File: src/rtl/regfile_pkg.sv
// Shared sizing and state encoding for registersArray and its dump reader.
package regfile_pkg;

    localparam int unsigned DATA_W    = 32;
    localparam int unsigned ADDR_W    = 3;
    localparam int unsigned NUM_REGS  = 8;
    localparam int unsigned PAIR_W    = ADDR_W - 1;
    localparam int unsigned NUM_PAIRS = NUM_REGS / 2;

    typedef logic [1:0] dumpState_t;

    localparam dumpState_t ST_IDLE  = 2'd0;
    localparam dumpState_t ST_READ  = 2'd1;
    localparam dumpState_t ST_EMIT0 = 2'd2;
    localparam dumpState_t ST_EMIT1 = 2'd3;

    // True when pair index k holds registers NUM_REGS-2 and NUM_REGS-1.
    function automatic logic isLastPair(input logic [PAIR_W-1:0] k);
        return k == PAIR_W'(NUM_PAIRS - 1);
    endfunction

endpackage

File: src/rtl/regfile_dump_pair_buf.sv
// Holds one even/odd register pair captured together and presents one word at a time.
module regfile_dump_pair_buf #(
    parameter int unsigned DataW = 32
) (
    input  logic             clk,
    input  logic             reset_n,
    input  logic             load_i,
    input  logic             sel_i,
    input  logic [DataW-1:0] data0_i,
    input  logic [DataW-1:0] data1_i,
    output logic [DataW-1:0] word_o
);

    logic [DataW-1:0] buf0;
    logic [DataW-1:0] buf1;

    always_ff @(posedge clk or negedge reset_n) begin
        if (!reset_n) begin
            buf0 <= '0;
            buf1 <= '0;
        end else if (load_i) begin
            buf0 <= data0_i;
            buf1 <= data1_i;
        end
    end

    assign word_o = sel_i ? buf1 : buf0;

endmodule

File: src/rtl/regfile_dump_reader.sv
// Walks registersArray two registers per read, streams them with valid/ready, flags overlapping writes.
module regfile_dump_reader
    import regfile_pkg::*;
(
    input  logic              clk,
    input  logic              reset_n,
    input  logic              start_i,
    input  logic              abort_i,
    output logic [ADDR_W-1:0] rd_addr1_o,
    output logic [ADDR_W-1:0] rd_addr2_o,
    input  logic [DATA_W-1:0] rd_data1_i,
    input  logic [DATA_W-1:0] rd_data2_i,
    input  logic              wr_en_i,
    input  logic [ADDR_W-1:0] wr_addr_i,
    output logic              out_valid_o,
    input  logic              out_ready_i,
    output logic [DATA_W-1:0] out_data_o,
    output logic [ADDR_W-1:0] out_addr_o,
    output logic              out_last_o,
    output logic              busy_o,
    output logic              done_o,
    output logic              stale_o
);

    dumpState_t        state;
    dumpState_t        stateNext;
    logic [PAIR_W-1:0] pairIdx;
    logic [PAIR_W-1:0] pairIdxNext;
    logic              staleFlag;
    logic              staleFlagNext;
    logic              loadPair;
    logic              captureHit;
    logic              selHi;

    logic              selHiNext;
    logic              validNext;
    logic              busyNext;
    logic              doneNext;
    logic              staleNext;
    logic              lastNext;
    logic [ADDR_W-1:0] outAddrNext;
    logic [ADDR_W-1:0] rdAddr1Next;
    logic [ADDR_W-1:0] rdAddr2Next;

    // A write at or below the current pair lands on a register already sampled.
    assign captureHit = wr_en_i && (wr_addr_i[ADDR_W-1:1] <= pairIdx);

    always_ff @(posedge clk or negedge reset_n) begin
        if (!reset_n) begin
            state       <= ST_IDLE;
            pairIdx     <= '0;
            staleFlag   <= 1'b0;
            selHi       <= 1'b0;
            rd_addr1_o  <= '0;
            rd_addr2_o  <= ADDR_W'(1);
            out_valid_o <= 1'b0;
            out_addr_o  <= '0;
            out_last_o  <= 1'b0;
            busy_o      <= 1'b0;
            done_o      <= 1'b0;
            stale_o     <= 1'b0;
        end else begin
            state       <= stateNext;
            pairIdx     <= pairIdxNext;
            staleFlag   <= staleFlagNext;
            selHi       <= selHiNext;
            rd_addr1_o  <= rdAddr1Next;
            rd_addr2_o  <= rdAddr2Next;
            out_valid_o <= validNext;
            out_addr_o  <= outAddrNext;
            out_last_o  <= lastNext;
            busy_o      <= busyNext;
            done_o      <= doneNext;
            stale_o     <= staleNext;
        end
    end

    always_comb begin
        stateNext     = state;
        pairIdxNext   = pairIdx;
        staleFlagNext = staleFlag;
        loadPair      = 1'b0;
        case (state)
            ST_IDLE: begin
                if (start_i && !abort_i) begin
                    stateNext     = ST_READ;
                    pairIdxNext   = '0;
                    staleFlagNext = 1'b0;
                end
            end
            ST_READ: begin
                loadPair      = 1'b1;
                staleFlagNext = staleFlag | captureHit;
                stateNext     = ST_EMIT0;
            end
            ST_EMIT0: begin
                staleFlagNext = staleFlag | captureHit;
                if (out_ready_i) begin
                    stateNext = ST_EMIT1;
                end
            end
            ST_EMIT1: begin
                staleFlagNext = staleFlag | captureHit;
                if (out_ready_i) begin
                    if (isLastPair(pairIdx)) begin
                        stateNext = ST_IDLE;
                    end else begin
                        pairIdxNext = PAIR_W'(pairIdx + 1'b1);
                        stateNext   = ST_READ;
                    end
                end
            end
            default: stateNext = ST_IDLE;
        endcase
        if (abort_i && (state != ST_IDLE)) begin
            stateNext = ST_IDLE;
        end
    end

    // Registered output values follow the state being entered.
    always_comb begin
        validNext   = (stateNext == ST_EMIT0) || (stateNext == ST_EMIT1);
        busyNext    = stateNext != ST_IDLE;
        selHiNext   = stateNext == ST_EMIT1;
        outAddrNext = {pairIdxNext, stateNext == ST_EMIT1};
        lastNext    = (stateNext == ST_EMIT1) && isLastPair(pairIdxNext);
        rdAddr1Next = {pairIdxNext, 1'b0};
        rdAddr2Next = {pairIdxNext, 1'b1};
        doneNext    = (state == ST_EMIT1) && out_ready_i && isLastPair(pairIdx) && !abort_i;
        staleNext   = doneNext && staleFlagNext;
    end

    regfile_dump_pair_buf #(
        .DataW(DATA_W)
    ) pairBuf (
        .clk    (clk),
        .reset_n(reset_n),
        .load_i (loadPair),
        .sel_i  (selHi),
        .data0_i(rd_data1_i),
        .data1_i(rd_data2_i),
        .word_o (out_data_o)
    );

endmodule
File: config.mk
export PLATFORM = ihp-sg13g2
export DESIGN_NAME = regfile_dump_reader
export DESIGN_NICKNAME = d
export VERILOG_FILES = /design/src/rtl/regfile_pkg.sv /design/src/rtl/regfile_dump_pair_buf.sv /design/src/rtl/regfile_dump_reader.sv
export SDC_FILE = /design/constraint.sdc
export NUM_CORES = 1
export LEC_CHECK = 0
export BUFFER_PORTS_ARGS = -buffer_cell sg13g2_buf_1
export CAP_MARGIN = 20
export CORE_ASPECT_RATIO = 1.1
export CORE_MARGIN = 22
export CORE_UTILIZATION = 43
export DETAILED_ROUTE_END_ITERATION = 6
export MAX_ROUTING_LAYER = Metal4
export PLACE_DENSITY = 0.7
export SETUP_SLACK_MARGIN = 0.02
export SLEW_MARGIN = 20
export SYNTH_ARGS = -nofsm -noshare
export SYNTH_HDL_FRONTEND = slang
export SYNTH_SLANG_ARGS = --single-unit
File: constraint.sdc
create_clock -name clk -period 1.2 [get_ports clk]
set_clock_uncertainty 0.2 [all_clocks]
set_input_delay 0.06 -clock clk [delete_from_list [all_inputs] [get_ports clk]]
set_output_delay 0.06 -clock clk [all_outputs]
set_load 0.03 [all_outputs]
File: ihp-sg13g2_excerpts/config.mk
# Some lines of ihp-sg13g2/config.mk
# A value set with ?= is a default, which the design's own settings replace.
export DONT_USE_CELLS += \
sg13g2_lgcp_1 \
sg13g2_sighold \
sg13g2_slgcp_1 \
sg13g2_dfrbp_2
export CORE_MARGIN ?= 17.5
export PLACE_DENSITY ?= 0.65
export MIN_ROUTING_LAYER    ?= Metal2
export MAX_ROUTING_LAYER    ?= Metal5
File: ihp-sg13g2_excerpts/tech.lef
# Some lines of ihp-sg13g2/lef/sg13g2_tech.lef
LAYER Metal2
  TYPE ROUTING ;
  DIRECTION VERTICAL ;
  PITCH 0.48 ;
  WIDTH 0.20 ;
END Metal2
LAYER Metal3
  TYPE ROUTING ;
  DIRECTION HORIZONTAL ;
  PITCH 0.42 ;
  WIDTH 0.20 ;
END Metal3
LAYER Metal4
  TYPE ROUTING ;
  DIRECTION VERTICAL ;
  PITCH 0.48 ;
  WIDTH 0.20 ;
END Metal4
LAYER Metal5
  TYPE ROUTING ;
  DIRECTION HORIZONTAL ;
  PITCH 0.42 ;
  WIDTH 0.20 ;
END Metal5
# Some lines of ihp-sg13g2/lef/sg13g2_stdcell.lef
SITE CoreSite
  CLASS CORE ;
  SIZE 0.48 BY 3.78 ;
END CoreSite
File: ihp-sg13g2_excerpts/setRC.tcl
# Some lines of ihp-sg13g2/setRC.tcl
# kohm/um and pF/um, for estimates until the routed wires are extracted.
set_layer_rc -layer Metal2 -resistance 2.53519E-03 -capacitance 1.69121E-04
set_layer_rc -layer Metal3 -resistance 1.54329E-03 -capacitance 1.82832E-04
set_layer_rc -layer Metal4 -resistance 6.31424E-04 -capacitance 1.66454E-04
set_layer_rc -layer Metal5 -resistance 6.84051E-04 -capacitance 8.57431E-05
set_wire_rc -signal -resistance 2.07259E-03 -capacitance 1.73072E-04
set_wire_rc -clock -resistance 2.48603E-03 -capacitance 1.44812E-04
File: ihp-sg13g2_excerpts/cells.lib
/* Excerpt of the cell library that the flow read, with its values unchanged. It holds, for a
   selection of cell families, the type with the most instances after synthesis (run 1). It also
   covers part of the worst setup path after layout (run 1). Some of that path's arcs have their
   delay table, in full. Of an arc's conditions, only those that set its delay on the path are kept.
   Other cells, attributes and tables are omitted. */
/* ihp-sg13g2/lib/sg13g2_stdcell_typ_1p20V_25C.lib */
library (sg13g2_stdcell_typ_1p20V_25C) {
  delay_model : table_lookup;
  capacitive_load_unit (1,pf);
  leakage_power_unit : "1pW";
  time_unit : "1ns";
  voltage_unit : "1V";
  nom_temperature : 25;
  nom_voltage : 1.2;
  operating_conditions (sg13g2_stdcell_typ_1p20V_25C) {
    process : 1;
    temperature : 25;
    voltage : 1.2;
  }
  lu_table_template (TIMING_DELAY_7x7ds1) {
    variable_1 : input_net_transition;
    variable_2 : total_output_net_capacitance;
  }
  cell (sg13g2_buf_1) {
    area : 7.2576;
    cell_leakage_power : 110.317;
    pin (X) {
      direction : "output";
      function : "A";
    }
    pin (A) {
      direction : "input";
      capacitance : 0.00226339;
    }
  }
  cell (sg13g2_buf_8) {
    area : 23.5872;
    pin (X) {
      direction : "output";
      function : "A";
      timing () {
        related_pin : "A";
        timing_sense : positive_unate;
        timing_type : combinational;
        cell_rise (TIMING_DELAY_7x7ds1) {
          index_1 ("0.0186, 0.0966, 0.174, 0.3294, 0.6408, 1.263, 2.5074");
          index_2 ("0.001, 0.1872, 0.312, 0.5184, 0.864, 1.44, 2.4");
          values ( \
            "0.0558704, 0.128711, 0.172578, 0.244419, 0.365035, 0.565099, 0.898737", \
            "0.0936785, 0.167695, 0.211413, 0.283443, 0.403843, 0.604508, 0.938082", \
            "0.118276, 0.194256, 0.23788, 0.309986, 0.430223, 0.630608, 0.964049", \
            "0.153844, 0.234287, 0.277558, 0.348997, 0.468887, 0.668695, 1.00243", \
            "0.202884, 0.292883, 0.335451, 0.406911, 0.526009, 0.725633, 1.05896", \
            "0.269509, 0.377137, 0.419155, 0.489546, 0.608051, 0.806617, 1.13888", \
            "0.359444, 0.487487, 0.536873, 0.606497, 0.725066, 0.923544, 1.25452" \
          );
        }
      }
    }
    pin (A) {
      direction : "input";
      capacitance : 0.00856578;
    }
  }
  cell (sg13g2_dfrbpq_1) {
    area : 48.9888;
    cell_leakage_power : 510.516;
    pin (Q) {
      direction : "output";
      function : "IQ";
    }
    pin (CLK) {
      direction : "input";
      capacitance : 0.00276968;
    }
    pin (D) {
      direction : "input";
      capacitance : 0.00141962;
    }
    pin (RESET_B) {
      direction : "input";
      capacitance : 0.00508666;
    }
    ff (IQ,IQN) {
      clear : "RESET_B'";
      clocked_on : "CLK";
      next_state : "D";
    }
  }
  cell (sg13g2_dfrbpq_2) {
    area : 50.8032;
    pin (Q) {
      direction : "output";
      function : "IQ";
      timing () {
        related_pin : "CLK";
        timing_sense : non_unate;
        timing_type : rising_edge;
        cell_rise (TIMING_DELAY_7x7ds1) {
          index_1 ("0.0186, 0.0966, 0.174, 0.3294, 0.6408, 1.263, 2.5074");
          index_2 ("0.001, 0.0468, 0.078, 0.1296, 0.216, 0.36, 0.6");
          values ( \
            "0.167479, 0.239245, 0.282804, 0.354412, 0.474129, 0.673521, 1.006", \
            "0.205028, 0.276785, 0.320311, 0.392013, 0.511729, 0.711206, 1.04357", \
            "0.230715, 0.302456, 0.345941, 0.417511, 0.537241, 0.736556, 1.0695", \
            "0.269105, 0.340814, 0.384362, 0.455974, 0.575667, 0.774967, 1.10725", \
            "0.3243, 0.396061, 0.439583, 0.511148, 0.630938, 0.830225, 1.16242", \
            "0.400433, 0.47233, 0.515871, 0.587529, 0.707205, 0.906748, 1.23883", \
            "0.502744, 0.575123, 0.618683, 0.690349, 0.810033, 1.00941, 1.34157" \
          );
        }
      }
    }
    pin (CLK) {
      direction : "input";
      capacitance : 0.00277906;
    }
    pin (D) {
      direction : "input";
      capacitance : 0.00142328;
    }
    pin (RESET_B) {
      direction : "input";
      capacitance : 0.00513072;
    }
    ff (IQ,IQN) {
      clear : "RESET_B'";
      clocked_on : "CLK";
      next_state : "D";
    }
  }
  cell (sg13g2_mux2_1) {
    area : 18.144;
    cell_leakage_power : 246.339;
    pin (X) {
      direction : "output";
      function : "(!S*A0)+(S*A1)";
      timing () {
        related_pin : "S";
        timing_sense : negative_unate;
        timing_type : combinational;
        when : "(A0 * !A1)";
        cell_fall (TIMING_DELAY_7x7ds1) {
          index_1 ("0.0186, 0.0966, 0.174, 0.3294, 0.6408, 1.263, 2.5074");
          index_2 ("0.001, 0.0234, 0.039, 0.0648, 0.108, 0.18, 0.3");
          values ( \
            "0.138607, 0.204684, 0.240811, 0.299048, 0.395457, 0.555442, 0.821987", \
            "0.171992, 0.237997, 0.274246, 0.332492, 0.428918, 0.58914, 0.855724", \
            "0.193266, 0.259153, 0.295551, 0.353757, 0.450214, 0.610351, 0.876965", \
            "0.223782, 0.289763, 0.326061, 0.384371, 0.480781, 0.640974, 0.90745", \
            "0.268417, 0.334422, 0.370815, 0.429111, 0.525507, 0.685743, 0.952196", \
            "0.330238, 0.396961, 0.433315, 0.491585, 0.588106, 0.748273, 1.01484", \
            "0.412935, 0.481315, 0.517845, 0.576458, 0.672935, 0.833431, 1.0999" \
          );
        }
      }
    }
    pin (A0) {
      direction : "input";
      capacitance : 0.00278055;
    }
    pin (A1) {
      direction : "input";
      capacitance : 0.00288461;
    }
    pin (S) {
      direction : "input";
      capacitance : 0.00505031;
    }
  }
  cell (sg13g2_o21ai_1) {
    area : 9.072;
    cell_leakage_power : 126.64;
    pin (Y) {
      direction : "output";
      function : "!((A1+A2)*B1)";
    }
    pin (A1) {
      direction : "input";
      capacitance : 0.00337155;
    }
    pin (A2) {
      direction : "input";
      capacitance : 0.0033406;
    }
    pin (B1) {
      direction : "input";
      capacitance : 0.00320963;
    }
  }
}
# Use of the excerpt's cells after synthesis (run 1)
# lib_cell count total_area_um2
set synth_cells_by_type {}
lappend synth_cells_by_type {mux2_1 96 1741.8}
lappend synth_cells_by_type {dfrbpq_1 74 3625.2}
lappend synth_cells_by_type {buf_1 8 58.1}
lappend synth_cells_by_type {buf_8 7 165.1}
lappend synth_cells_by_type {o21ai_1 7 63.5}
lappend synth_cells_by_type {{other types (19)} 37 368.3}
lappend synth_cells_by_type {total 229 6022.0}

# Worst setup path after layout (run 1), arc by arc
# Extracted parasitics: loads include the wires, and delays are computed at the effective capacitance, not at the whole load.
dict set report layout_path_start {
  path_kind {flip-flop to output port}
  launch_clk_at_ns 0.3273
}
# lib_cell pins edges wire_delay_in_ns in_slew_ns fanout load_pF arc_delay_ns
set layout_path_arcs {}
lappend layout_path_arcs {dfrbpq_2 {CLK to Q} {rise to rise} 0.0000 0.0313 2 0.0191 0.2018}
lappend layout_path_arcs {buf_8 {A to X} {rise to rise} 0.0001 0.0511 8 0.0816 0.1024}
lappend layout_path_arcs {buf_1 {A to X} {rise to rise} 0.0018 0.0532 1 0.0078 0.0846}
lappend layout_path_arcs {mux2_1 {S to X} {rise to fall} 0.0001 0.0416 1 0.0071 0.1663}
lappend layout_path_arcs {buf_4 {A to X} {fall to fall} 0.0001 0.0453 1 0.0372 0.1000}
dict set report layout_path_end {
  t_arrival_ns 0.9854
  t_required_ns 0.9400
  path_slack_ns -0.0454
}

==> results.md, run 1 <==
Place:
- The routability congestion estimate from global placement is 0.653.
- The count of placed standard cells including taps is 358.
- The post-place setup slack is about 0.1 ns.
- After legalization and detailed placement, the total HPWL measured 9440 um.
- Port buffering added about 120 buffers.
- The placement-stage cell area is between 0.006 and 0.007 mm^2.

Floorplan:
- During tapcell insertion the tool placed 0 well taps.
- For this configuration, the core starts out at a cell density of between 40% and 50%.
- The floorplan has 32 rows.
- The die is approximately 170 um tall.
- The width of the die is between 150 and 200 um.
- The core box area is 0.0136 mm^2.
- 119 I/O pins were placed.
- The die covers 0.0264 mm^2.

CTS:
- The TritonCTS clock tree is done.
- Clock latency on the worst-skew pair, taken at its later pin, is 0.33 ns.
- The number of buffers between clock root and the deepest sink is 2.
- The tree built by TritonCTS fans out to 74 sinks.
- In this run the clock root is driven by a buf_4.
- After clock tree synthesis, the clock-pin slew on the worst setup and hold paths is 0.03 ns.
- The number of CTS-inserted buffers is 17.
- The depth of the CTS H-tree is 4.

Critical path:
- Data on the critical path arrives at its endpoint at 0.99 ns.
- Of all nets on the critical path, the largest fanout is 8.
- The startpoint kind of the worst setup timing path is a flop.
- For the worst setup path, the data required time is 0.94 ns.
- The worst setup path category is reg2out.
- The worst setup path is captured at an output port.

Global route:
- The global-route wire length before repair is 20,300 um.
- The total overflow left after global routing is 0.
- Entering global routing, the biggest net connects 17 pins.
- For this run, the total global-route usage over all layers was measured as 9.84%.
- The initial antenna violation count is 0.
- The number of global-route vias before repair came to 2,761.

STA:
- Setup repair after global routing could not meet its margin everywhere.
- In the finished design, the share of the clock period the worst path needs comes to 104%.
- The count of final setup violators is 29.
- After layout, the worst setup slack is -0.0454 ns.
- The final hold violation count is 0.
- The fmax is 803 MHz.
- The routed design could run at a clock period as short as between 1 and 1.5 ns.
- The measured slew at the worst slew-check pin is 0.238 ns.
- The final max-slew violation count is 0.
- In this run the tightest slew margin relative to its limit is 90.5%.
- The number of max-fanout violations in the final report is 1.

Pwr:
- Power spread over the standard cell area amounts to slightly above 900 mW/mm^2.
- The analysis attributes to cell leakage a power of between 300 and 400 nW.
- The maximum VDD drop is 6.61 mV.

Layout:
- The synthesis-to-layout area growth is 49.4%.
- The layout net count is 530.
- The repair_antennas step left the layout with diodes totalling 0.
- The post-route netlist has 17.1% of its cells at a drive strength greater than 1.
- After filler insertion, the fill cell instance count of the layout stands at 589.
- Excluding fillers, the count of instances in the completed layout stands at 461.
- The design area is roughly 0.009 mm^2.

Route:
- The top layer used by detailed routing is Metal4.
- The count of routing violations after the opening detailed-route iteration is 99.
- Wire segments on Metal4 add up to 94 um in the final route.
- The post-detailed-route via-to-cell ratio is 5.26.
- In the final routing, the length of wire on Metal2 measures 8280 um.
- The remaining antenna violation count after routing is 0.
- The average routed wire per standard cell is between 20 and 30 um.
- The number of detailed-route iterations in the first pass is 4.
- After detailed routing, the Metal3 layer carries 5070 um of wire.
- The number of design rule violations left after detail routing is 0.
- The total via count in the routed design is 2,423.
- The final wirelength is 13,500 um.

Yosys:
- The simple-gate share of the synthesized area is 3.28%.
- The synthesized-area fraction occupied by xor and xnor cells is 0.241%.
- The fraction of the yosys area taken by sequential cells is 60.2%.
- Synthesis produced a netlist with a net count of 302.
- The multiplexer fraction of the synthesized cell area is between 20% and 30%.
- A synthesized cell averages 26.3 um^2.
- The synthesized netlist devotes 1.84% of its cell area to compound gates.
- The total number of yosys warnings is 1.
- The synthesized netlist contains 24 unique library cells.
- The gate count of the mapped netlist is 229.
- The dominant combinational cell family by area after synthesis is multiplexers.
- The synthesized design contains 74 register bits.
- The cell area that synthesis handed to floorplanning was roughly 0.006 mm^2.

Status:
- The checks that failed: fanout limit, setup timing.
- The flow ran to the end, but the final reports show violations.

Min path:
- The type of the most critical hold path is in2reg.

Job:
- Max-cap violations in this run came to 0.
## cells by family (layout without fill, tap and decap cells)
| logic type | Yosys count | count (layout) |
|---|---|---|
| multiplexers | 96 | 96 |
| buffers and inverters | 23 | 255 |
| AO/OA/AOI/OAI | 12 | 12 |
| XOR/XNOR | 1 | 1 |
| AND/OR/NAND/NOR | 21 | 21 |
| other | 2 | 2 |
| flip-flops | 74 | 74 |
## metal layers
| layer | vias up | global-route usage, % |
|---|---|---|
| Metal5 | - | - |
| Metal3 | 26 | 9.87 |
| Metal4 | 0 | 0 |
| Metal2 | 1076 | 19.6 |
| Metal1 | 1321 | - |
## layout make-up
class	instances	area, um^2	share of cell area [%]
sequential	74	3630	40.3
timing repair buffer	228	2840	31.6
inverter	4	21.8	0.242
tie	2	14.5	0.161
multi-input combinational	130	2060	23.0
clock inverter	6	32.7	0.363
clock buffer	17	392	4.36
## worst max-delay path, stage by stage (launching register included)
cell and delay, ns:
dfrbpq_2 0.20, buf_8 0.10, buf_1 0.08, mux2_1 0.17, buf_4 0.10
## path summary, 6_finish.rpt
check                                        start  slack, ns                           end  cells past startpoint
max                        out_addr_o[0]$_DFF_PN0_      -0.05                out_data_o[21]                      4
min                                 rd_data2_i[27]       0.07  pairBuf.buf1[27]$_DFFE_PN0P_                      3
max reg2reg                     state[0]$_DFF_PN0_       0.10   pairBuf.buf1[4]$_DFFE_PN0P_                      5
min reg2reg                    staleFlag$_DFF_PN0_       0.11           staleFlag$_DFF_PN0_                      2
max in group asynchronous                  reset_n       0.24  pairBuf.buf1[21]$_DFFE_PN0P_                      4
min in group asynchronous                  reset_n       0.24              busy_o$_DFF_PN0_                      3
## flip-flops by register name, summed over array words and instances (netlist names)
name and cells:
stale_o 1, out_addr_o 2, pairBuf.buf1 32, staleFlag 1, pairBuf.buf0 32, done_o 1
out_valid_o 1, rd_addr2_o 1, out_last_o 1, busy_o 1, state 1
## placed cells by master (no fill, tap or decap), drive strengths merged, types with 2 or more instances in the layout
master and instances:
buf 174, mux2 96, dfrbpq 74, dlygate4sd3 71, inv 10, o21ai 7, nor3 6, a21oi 4
nand2b 3, and2 3, nand3 2, nand2 2, nor2 2
## timing repair
action                     CTS  global route
cloned                       0             0
hold buffers                71             0
gates resized for setup     75             5
setup buffers                2             7
setup endpoints to repair   33            34
pin swaps                    0             0
hold endpoints to repair    80             0
## synth_stat cells
cell,number,area (um^2)
buf_1,8,58.1
inv_1,4,21.8
a21oi_1,4,36.3
buf_2,3,27.2
and2_2,2,21.8
tiehi,1,7.26
a22oi_1,1,10.8
xnor2_1,1,14.5
nor2_1,1,7.26
nand3_1,2,18.1
and4_1,1,14.5
nor3_1,6,54.4
dfrbpq_1,74,3630
nand2b_1,3,27.2
nand2_1,2,14.5
or2_2,1,10.9
buf_8,7,165
tielo,1,7.26
nor2b_1,1,9.07
buf_16,1,45.4
mux2_1,96,1740
and2_1,1,9.07
o21ai_1,7,63.5
nor2_2,1,10.9
## power breakdown
part / switching [mW] / internal (mW)
Clock: 0.637 / 1.02
Combinational: 0.912 / 1.17
Sequential: 0.246 / 4.22
Total: 1.80 / 6.41
## through the flow
stage	hold slack (ns)	power [mW]	TNS, ns	utilization (%)
after floorplan	-0.0813	5.63	0	-
after global placement	0.0316	6.08	0	51.2
after detailed placement	0.0501	6.13	0	51.2
after CTS	0.0503	8.23	-1.17	65.6
after global routing	0.0449	8.56	-2.75	66.2
final	0.0720	8.21	-0.708	66.2
(Power assumes the default switching activity.)
==> inputs of run 2 (changes only) <==
--- a/config.mk
+++ b/config.mk
@@ -7,14 +7,17 @@
 export LEC_CHECK = 0
 export BUFFER_PORTS_ARGS = -buffer_cell sg13g2_buf_1
 export CAP_MARGIN = 20
+export CELL_PAD_IN_SITES_DETAIL_PLACEMENT = 1
+export CELL_PAD_IN_SITES_GLOBAL_PLACEMENT = 2
 export CORE_ASPECT_RATIO = 1.1
 export CORE_MARGIN = 22
-export CORE_UTILIZATION = 43
+export CORE_UTILIZATION = 37
 export DETAILED_ROUTE_END_ITERATION = 6
 export MAX_ROUTING_LAYER = Metal4
-export PLACE_DENSITY = 0.7
+export PLACE_DENSITY = 0.82
 export SETUP_SLACK_MARGIN = 0.02
 export SLEW_MARGIN = 20
 export SYNTH_ARGS = -nofsm -noshare
 export SYNTH_HDL_FRONTEND = slang
+export SYNTH_HIERARCHICAL = 1
 export SYNTH_SLANG_ARGS = --single-unit
==> run 2 against run 1 <==
  * The flow still finishes with violations (fanout limit, setup timing)
  * Via count grew 2.6%
  * First-iteration DRC count is 24% higher
  * Maximum frequency about the same
  * Count of clock-buffer cells in the layout did not move
  * Register-to-register slack barely moved
  * Synthesized cell count grew 0.87%
  * Critical endpoint is now out_data_o[2]
  * Largest power group unchanged
==> results.md, run 2 <==
Yosys:
- The fraction of the yosys area taken by sequential cells is 57.5%.
- The commonest cells after synthesis are mux2_1 (92), dfrbpq_1 (74), buf_16 (10).
- The most common cell in the synthesized netlist is mux2_1.
- Yosys attributes the largest share of cell area to dfrbpq_1 (58%), mux2_1 (26%), buf_16 (7.2%).
- After technology mapping, the gate count stands at 231.
- The area share of the leading cell type in the synthesized netlist is 57.5%.
- After synthesis, the netlist uses 26 different library cells.
- Among all flip-flop cells after synthesis, the most frequent one is dfrbpq_1.
- The cell area after technology mapping is 0.00630 mm^2.
- The number of nets produced by synthesis is 304.
- Yosys printed 4 warnings.
- The biggest area contributor in the post-synthesis netlist is dfrbpq_1.
- The flop and latch count out of synthesis is 74.
- Averaged over all synthesized cells, the footprint is about 27 um^2.

Route:
- The detail route stage leaves a number of antenna-violating nets equal to 0.
- The total via count in the routed design is between 2k and 2.5k.
- After detailed routing, the average wire length per cell comes to just over 30 um.
- The post-detailed-route via-to-cell ratio is approximately 5.4.
- The routed design has 14,400 um of wire.
- The number of detailed-route iterations in the first pass is 4.
- The number of design rule violations left after detail routing is 0.
- The count of routing violations after the opening detailed-route iteration is 123.

STA:
- Headroom to the max-slew limit came out at 90.4%.
- The measured slew at the worst slew-check pin is 0.242 ns.
- The fmax is ~800 MHz.
- The count of final setup violators is 30.
- The slack of the critical path is -0.0466 ns.
- The final hold violation count is 0.
- The final critical-path required period is 1.25 ns.
- The number of max-fanout violations in the final report was 1.
- The setup total negative slack is -0.844 ns.
- Setup repair after global routing could not meet its margin everywhere.
- The final max-slew violation count is 0.
- The worst path uses 104% of the clock period.

Job:
- Across the run, the number of max-cap violations was 0.

Status:
- The checks that failed: fanout limit, setup timing.
- The flow ran to the end, but the final reports show violations.

Critical path:
- At the worst endpoint, the arrival time is 0.99 ns.
- The endpoint class of the critical path is an output port.
- Data on the critical path is required at its endpoint by 0.94 ns.
- By startpoint and endpoint, the worst setup path is classified as reg2out.
- The largest fanout on the critical path is 6.
- The number of cell instances on the worst register-to-register path is 5.
- Across all register-to-register paths, the minimum setup slack is 0.11 ns.
- The startpoint kind of the worst setup timing path is a flop.

Pwr:
- The maximum VDD drop is 13.4 mV.
- The part of the power in the clock network is 20.0%.
- The internal power contribution is 6.55 mW.
- The leakage dissipation is 533 nW.
- The design draws 8.43 mW.
- The share of total power dissipated in combinational logic is 26.5%.
- Net switching is 22.3% of the power.
- Dividing total power by cell area gives a power density of 911 mW/mm^2.
- The analysis attributes to net switching a power of 1.88 mW.
- In this run, flip-flops and latches consume 53.5% of the power.

Global route:
- Global routing used under 10% of the available tracks.
- The maximum number of pins on one net before global-route repair is 17.
- The initial antenna violation count is 0.
- The number of global-route vias before repair is 2,814.
- The overall overflow remaining after global route is 0.
- The first global-routing pass estimated ~22,000 um of wire.

Min path:
- The worst hold path belongs to the class in2reg.
- Along the worst hold path, the cell count comes to 3.

Layout:
- The proportion of layout cells with a drive suffix above 1 is 19.8%.
- Once layout is complete, the utilization of the core stands at between 50% and 60%.
- The layout net count is 533.
- Summing all non-filler instances in the final layout gives an area of 0.00925 mm^2.
- The synthesis-to-layout area growth is 46.8%.
- In the layout the commonest cells are buf_1 (92), mux2_1 (91), dfrbpq_1 (72).
- The most common library cell in the layout ignoring fill and taps is buf_1.
- In the final layout, the registers with the most flip-flops are pairBuf/buf0 x32, pairBuf/buf1 x32, out_addr_o x2.
- The number of diodes is 0.

Floorplan:
- Across the placement rows, the number of tap cells is 0.
- The placement row count is 36.
- The core box area is 0.0169 mm^2.
- The width of the die is 168 um.
- The number of top-level pins is between 100 and 150.
- The initial standard-cell utilization of the core is 37.3%.
- The die covers 0.0305 mm^2.
- Measured along the y axis, the die boundary spans 181 um.

CTS:
- Clock-pin slew was measured on the worst setup and hold paths at ~0.030 ns.
- The root buffer cell chosen for the clock tree is buf_4.
- The number of CTS-inserted buffers is 17.
- The number of clock sinks seen by CTS is 74.
- No sink is reached through more buffers than the 2 on the longest clock path.
- The later pin in the worst-skew pair is clocked with a latency of between 0.3 and 0.4 ns.
- The depth of the CTS H-tree is 4.
- The TritonCTS clock tree is done.

Place:
- The placement-stage cell area is 0.00721 mm^2.
- The routability congestion estimate from global placement is 0.664.
- The number of input and output port buffers inserted is 115.
- Detailed placement ended at an HPWL of roughly 10,000 um.
- The post-place setup slack is 0.0242 ns.
==> run 2: cell count changes after synthesis, moves of 2 or more <==
cell     before  now
buf_16        1   10
buf_8         7    2
mux2_1       96   92
mux2_2        0    4
nor2_1        1    5
o21ai_1       7    3
buf_2         3    0
nor3_1        6    3
and2_2        2    0
nand2_1       2    4
==> run 2: cells by family (layout without fill, tap and decap cells) <==
family / after synthesis / after routing / synth area share, %
muxes: 96 / 96 / 27.7
DFF: 74 / 74 / 57.5
and+or+nand+nor: 24 / 24 / 3.43
buffers and inverters: 24 / 257 / 9.18
AOI/OAI and AO/OA: 10 / 10 / 1.67
other: 2 / 2 / 0.230
xor gates and xnor gates: 1 / 1 / 0.230
==> run 2: routing by layer <==
metal | GRT usage (%) | wire, um | vias to the layer above
Metal4 | 0 | 94 | 0
Metal3 | 9.17 | 5560 | 20
Metal5 | - | 0 | -
Metal2 | 19.1 | 8760 | 1134
Metal1 | - | - | 1332
==> run 2: power groups by stage <==
stage / combinational [mW] / clock [mW] / sequential, mW
6_report: 2.23 / 1.69 / 4.51
5_1_grt: 2.39 / 1.85 / 4.57
4_1_cts: 2.22 / 1.74 / 4.50
3_5_place_dp: 1.78 / 0 / 4.53
3_3_place_gp: 1.75 / 0 / 4.50
2_1_floorplan: 1.28 / 0 / 4.48
==> run 2: metrics by stage <==
| step | cells | hold slack (ns) |
|---|---|---|
| 3_3_place_gp | 365 | 0.0485 |
| 2_1_floorplan | 231 | -0.0842 |
| 3_5_place_dp | 365 | 0.0506 |
| 6_report | 464 | 0.0690 |
| 5_1_grt | 464 | 0.0150 |
| 4_1_cts | 461 | 0.0418 |
==> run 2: worst max-delay path, cell delays in order, from the launching register on <==
cell      delay [ns]
dfrbpq_2        0.20
buf_8           0.09
buf_8           0.08
mux2_1          0.17
buf_4           0.10
==> run 2: final cells by class <==
cell class	instances	area, um^2
clock inverters	6	32.7
inverters	5	27.2
clock buffers	17	392
tie cells	2	14.5
fillers	1006	7660
flip-flops and latches	74	3630
multi-input cells	131	2090
repair buffers	229	3070
==> run 2: path summary, 6_finish.rpt <==
check	startpoint	end
min in group asynchronous	reset_n	pairBuf/buf1[19]$_DFFE_PN0P_
hold reg to reg	staleFlag$_DFF_PN0_	staleFlag$_DFF_PN0_
hold / removal	rd_data1_i[25]	pairBuf/buf0[25]$_DFFE_PN0P_
setup reg to reg	state[0]$_DFF_PN0_	pairBuf/buf1[29]$_DFFE_PN0P_
setup / recovery	out_addr_o[0]$_DFF_PN0_	out_data_o[2]
max in group asynchronous	reset_n	state[0]$_DFF_PN0_
==> run 2: repair_timing <==
item	CTS	global route
endpoints found under the hold margin	77	0
setup endpoints to repair	32	90
resized for setup	77	12
setup buffers	2	4
hold buffers	71	0
==> inputs of run 3 (changes only) <==
--- a/config.mk
+++ b/config.mk
@@ -10,14 +10,13 @@
 export CELL_PAD_IN_SITES_DETAIL_PLACEMENT = 1
 export CELL_PAD_IN_SITES_GLOBAL_PLACEMENT = 2
 export CORE_ASPECT_RATIO = 1.1
-export CORE_MARGIN = 22
-export CORE_UTILIZATION = 37
+export CORE_MARGIN = 35
+export CORE_UTILIZATION = 36
 export DETAILED_ROUTE_END_ITERATION = 6
 export MAX_ROUTING_LAYER = Metal4
-export PLACE_DENSITY = 0.82
+export PLACE_DENSITY = 0.81
 export SETUP_SLACK_MARGIN = 0.02
 export SLEW_MARGIN = 20
 export SYNTH_ARGS = -nofsm -noshare
 export SYNTH_HDL_FRONTEND = slang
-export SYNTH_HIERARCHICAL = 1
 export SYNTH_SLANG_ARGS = --single-unit
==> run 3 against run 2 <==
  * Power is 1.7% lower
  * Global-route usage fell by 2.0 points
  * The run still ends with fanout limit, setup timing unresolved
  * Highest routed layer unchanged
  * Largest power group unchanged
  * Register-to-register slack worse by 0.02 ns
==> results.md, run 3 (synthesis results as in run 1) <==
Route:
- The total via count in the routed design is 2,524.
- The first routing iteration left 93 violations.
- In the detailed route, the total length drawn on Metal4 is 23 um.
- The Metal3 wire length is 6340 um.
- The first detailed-routing pass ran for 4 iterations.
- Using the TritonRoute via totals, the vias-per-cell ratio works out to 5.48.
- The average routed wire per standard cell is approximately 34 um.
- The final wirelength is between 15,000 and 20,000 um.
- For this block, wires on Metal2 add up to 9440 um.
- The remaining antenna violation count after routing is 0.
- In the routed design, unresolved DRC markers number 0.

Layout:
- In the final layout, flip-flops and latches occupy 0.00363 mm^2.
- The largest registers in the layout are pairBuf.buf0 x32, pairBuf.buf1 x32, out_addr_o x2.
- After the last flow step, the layout net total stands at 530.
- The most common library cell in the layout ignoring fill and taps is buf_1.
- The library cells used most frequently in the layout, excluding fill and tap cells, are buf_1 (99), mux2_1 (96), dfrbpq_1 (73).
- The synthesis-to-layout area growth is 50.2%.
- The proportion of layout cells with a drive suffix above 1 is 17.6%.
- The number of diodes is 0.
- Excluding fillers, the count of instances in the completed layout stands at 461.
- The area of combinational cells with multiple inputs is 0.00207 mm^2.
- Counting the fill cells in the layout gives 944.

Pwr:
- The power per unit of standard cell area is between 900 and 1000 mW/mm^2.
- The internal power contribution is between 6 and 7 mW.
- Net switching is 22.3% of the power.
- The maximum VDD drop is ~17 mV.
- The power dissipated by switching net loads is 1.85 mW.
- The share of total power dissipated in the clock network is 20.2%.
- In this run the static leakage power is 505 nW.
- The share of total power in sequential cells is 53.9%.
- In this run, the combinational gates consume 25.9% of the power.

CTS:
- In this run, CTS created clock tree buffers numbering 17.
- The number of buffers between clock root and the deepest sink is 2.
- TritonCTS built the clock tree.
- The depth of the CTS H-tree is 4.
- After clock tree synthesis, the clock-pin slew on the worst setup and hold paths is 0.03 ns.
- The clock drives 74 sinks.
- The worst-skew pair later-pin latency is 0.33 ns.
- The clock root buffer master is buf_4.

Critical path:
- Data on the critical path is required at its endpoint by 0.94 ns.
- The setup slack of the most critical reg-to-reg path is 0.09 ns.
- The cell class contributing the biggest share of worst-path delay is buffers and inverters.
- The worst setup path is launched from a flop.
- The critical path contains buffers and inverters numbering 3 combined.
- The critical path data arrival time is 1.01 ns.
- For this design, the slowest cell found on the critical path is dfrbpq_2.
- In this run the worst path has a maximum fanout of 6.
- The worst setup path category is reg2out.
- The critical path goes through buf_8 > buf_16 > mux2_1 > buf_4.
- The endpoint class of the critical path is an output port.
- For this run, the slowest stage of the critical path takes 0.20 ns.

Global route:
- The total routing resource utilization after global routing is 7.37%.
- Entering global routing, the biggest net connects 17 pins.
- The number of global-route vias before repair is 2,925.
- The first global-routing pass estimated 23,000 um of wire.
- After global routing the overflow that remains totals 0.
- The initial antenna violation count is 0.

STA:
- Across all hold checks on the routed design, the worst slack comes to 0.0786 ns.
- The number of max-fanout violations in the final report is 1.
- The fmax is slightly below 800 MHz.
- Measured against its own limit, the worst slew margin works out to 91.3%.
- The final critical-path required period is 1.27 ns.
- The measured slew at the worst slew-check pin is 0.218 ns.
- The count of final setup violators is 30.
- Setup repair after global routing could not meet its margin everywhere.
- The slack of the critical path is -0.0657 ns.
- The final cycle utilization of the critical path is 105%.
- The final max-slew violation count was 0.
- The final hold violation count is 0.

Floorplan:
- Once the floorplan was initialized, standard cells occupied a little under two fifths of the core.
- In this run the vertical extent of the chip is approximately 210 um.
- The width of the die is 193 um.
- The floorplan has 35 rows.
- The number of top-level pins is 119.
- The overall die area is 0.0398 mm^2.
- The number of tap cells added at floorplan is 0.
- The core box area is 0.0163 mm^2.

Place:
- The detailed placement HPWL is 11,500 um.
- The congestion estimate from routability-driven global placement came to 0.674.
- The count of placed standard cells including taps is 363.
- During placement, the flow inserted port buffers numbering 115.

Status:
- The checks that failed: fanout limit, setup timing.
- The flow ran to the end, but the final reports show violations.

Job:
- Max-cap violations in this run came to 0.

Min path:
- The path class of the tightest hold or removal check is in2reg.
[run 3: per-stage QoR]
| stage | TNS (ns) | area (um^2) | utilization (%) | power, mW | worst slack, ns |
|---|---|---|---|---|---|
| 2_1_floorplan | 0 | 6020 | - | 5.63 | 0.0287 |
| 3_3_place_gp | 0 | 6950 | 42.8 | 6.12 | 0.0856 |
| 3_5_place_dp | 0 | 6950 | 42.8 | 6.17 | 0.0310 |
| 4_1_cts | -1.52 | 8920 | 54.9 | 8.31 | -0.0762 |
| 5_1_grt | -3.09 | 9040 | 55.6 | 8.65 | -0.140 |
| 6_report | -0.897 | 9040 | 55.6 | 8.29 | -0.0657 |
[run 3: what timing repair did]
item,CTS,global route
endpoints found under the hold margin,86,0
setup endpoints to repair,32,50
cloned,0,0
setup buffers,0,4
resized for setup,80,14
hold buffers,71,0
[run 3: final cells by class]
class	instances	area share, %
Multi-Input combinational cell	130	22.9
Tie cell	2	0.161
Clock buffer	17	4.33
Sequential cell	74	40.1
Clock inverter	6	0.361
Timing Repair Buffer	228	31.9
Inverter	4	0.241
[run 3: power by group through the flow]
stage               Sequential [mW]  Combinational [mW]  Clock, mW
global route                   4.53                2.30       1.82
global placement               4.48                1.65          0
CTS                            4.47                2.11       1.73
detailed placement             4.50                1.67          0
finish                         4.47                2.14       1.68
floorplan                      4.45                1.18          0
[run 3: path summary, 6_finish.rpt]
kind | start | to | depth (start not counted)
worst max-delay path | out_addr_o[0]$_DFF_PN0_ | out_data_o[23] | 4
worst min-delay path | abort_i | out_addr_o[0]$_DFF_PN0_ | 3
max in group asynchronous | reset_n | pairBuf.buf1[20]$_DFFE_PN0P_ | 4
worst max register to register | state[0]$_DFF_PN0_ | pairBuf.buf1[4]$_DFFE_PN0P_ | 5
worst min register to register | staleFlag$_DFF_PN0_ | staleFlag$_DFF_PN0_ | 2
min in group asynchronous | reset_n | pairBuf.buf0[16]$_DFFE_PN0P_ | 3
[run 3: layer usage]
| layer | track usage, % | vias up | share of wire [%] |
|---|---|---|---|
| Metal4 | 0 | 0 | 0.15 |
| Metal3 | 7.69 | 6 | 40 |
| Metal2 | 14.3 | 1189 | 60 |
| Metal5 | - | - | 0 |
| Metal1 | - | 1329 | - |
[run 3: worst reg2reg max path: cells and delay by family (launching register included)]
family                 cells  stage delay [ns]
flip-flops                 1             0.18
multiplexers               1             0.18
buffers and inverters      3             0.31
AND/OR/NAND/NOR            1             0.11
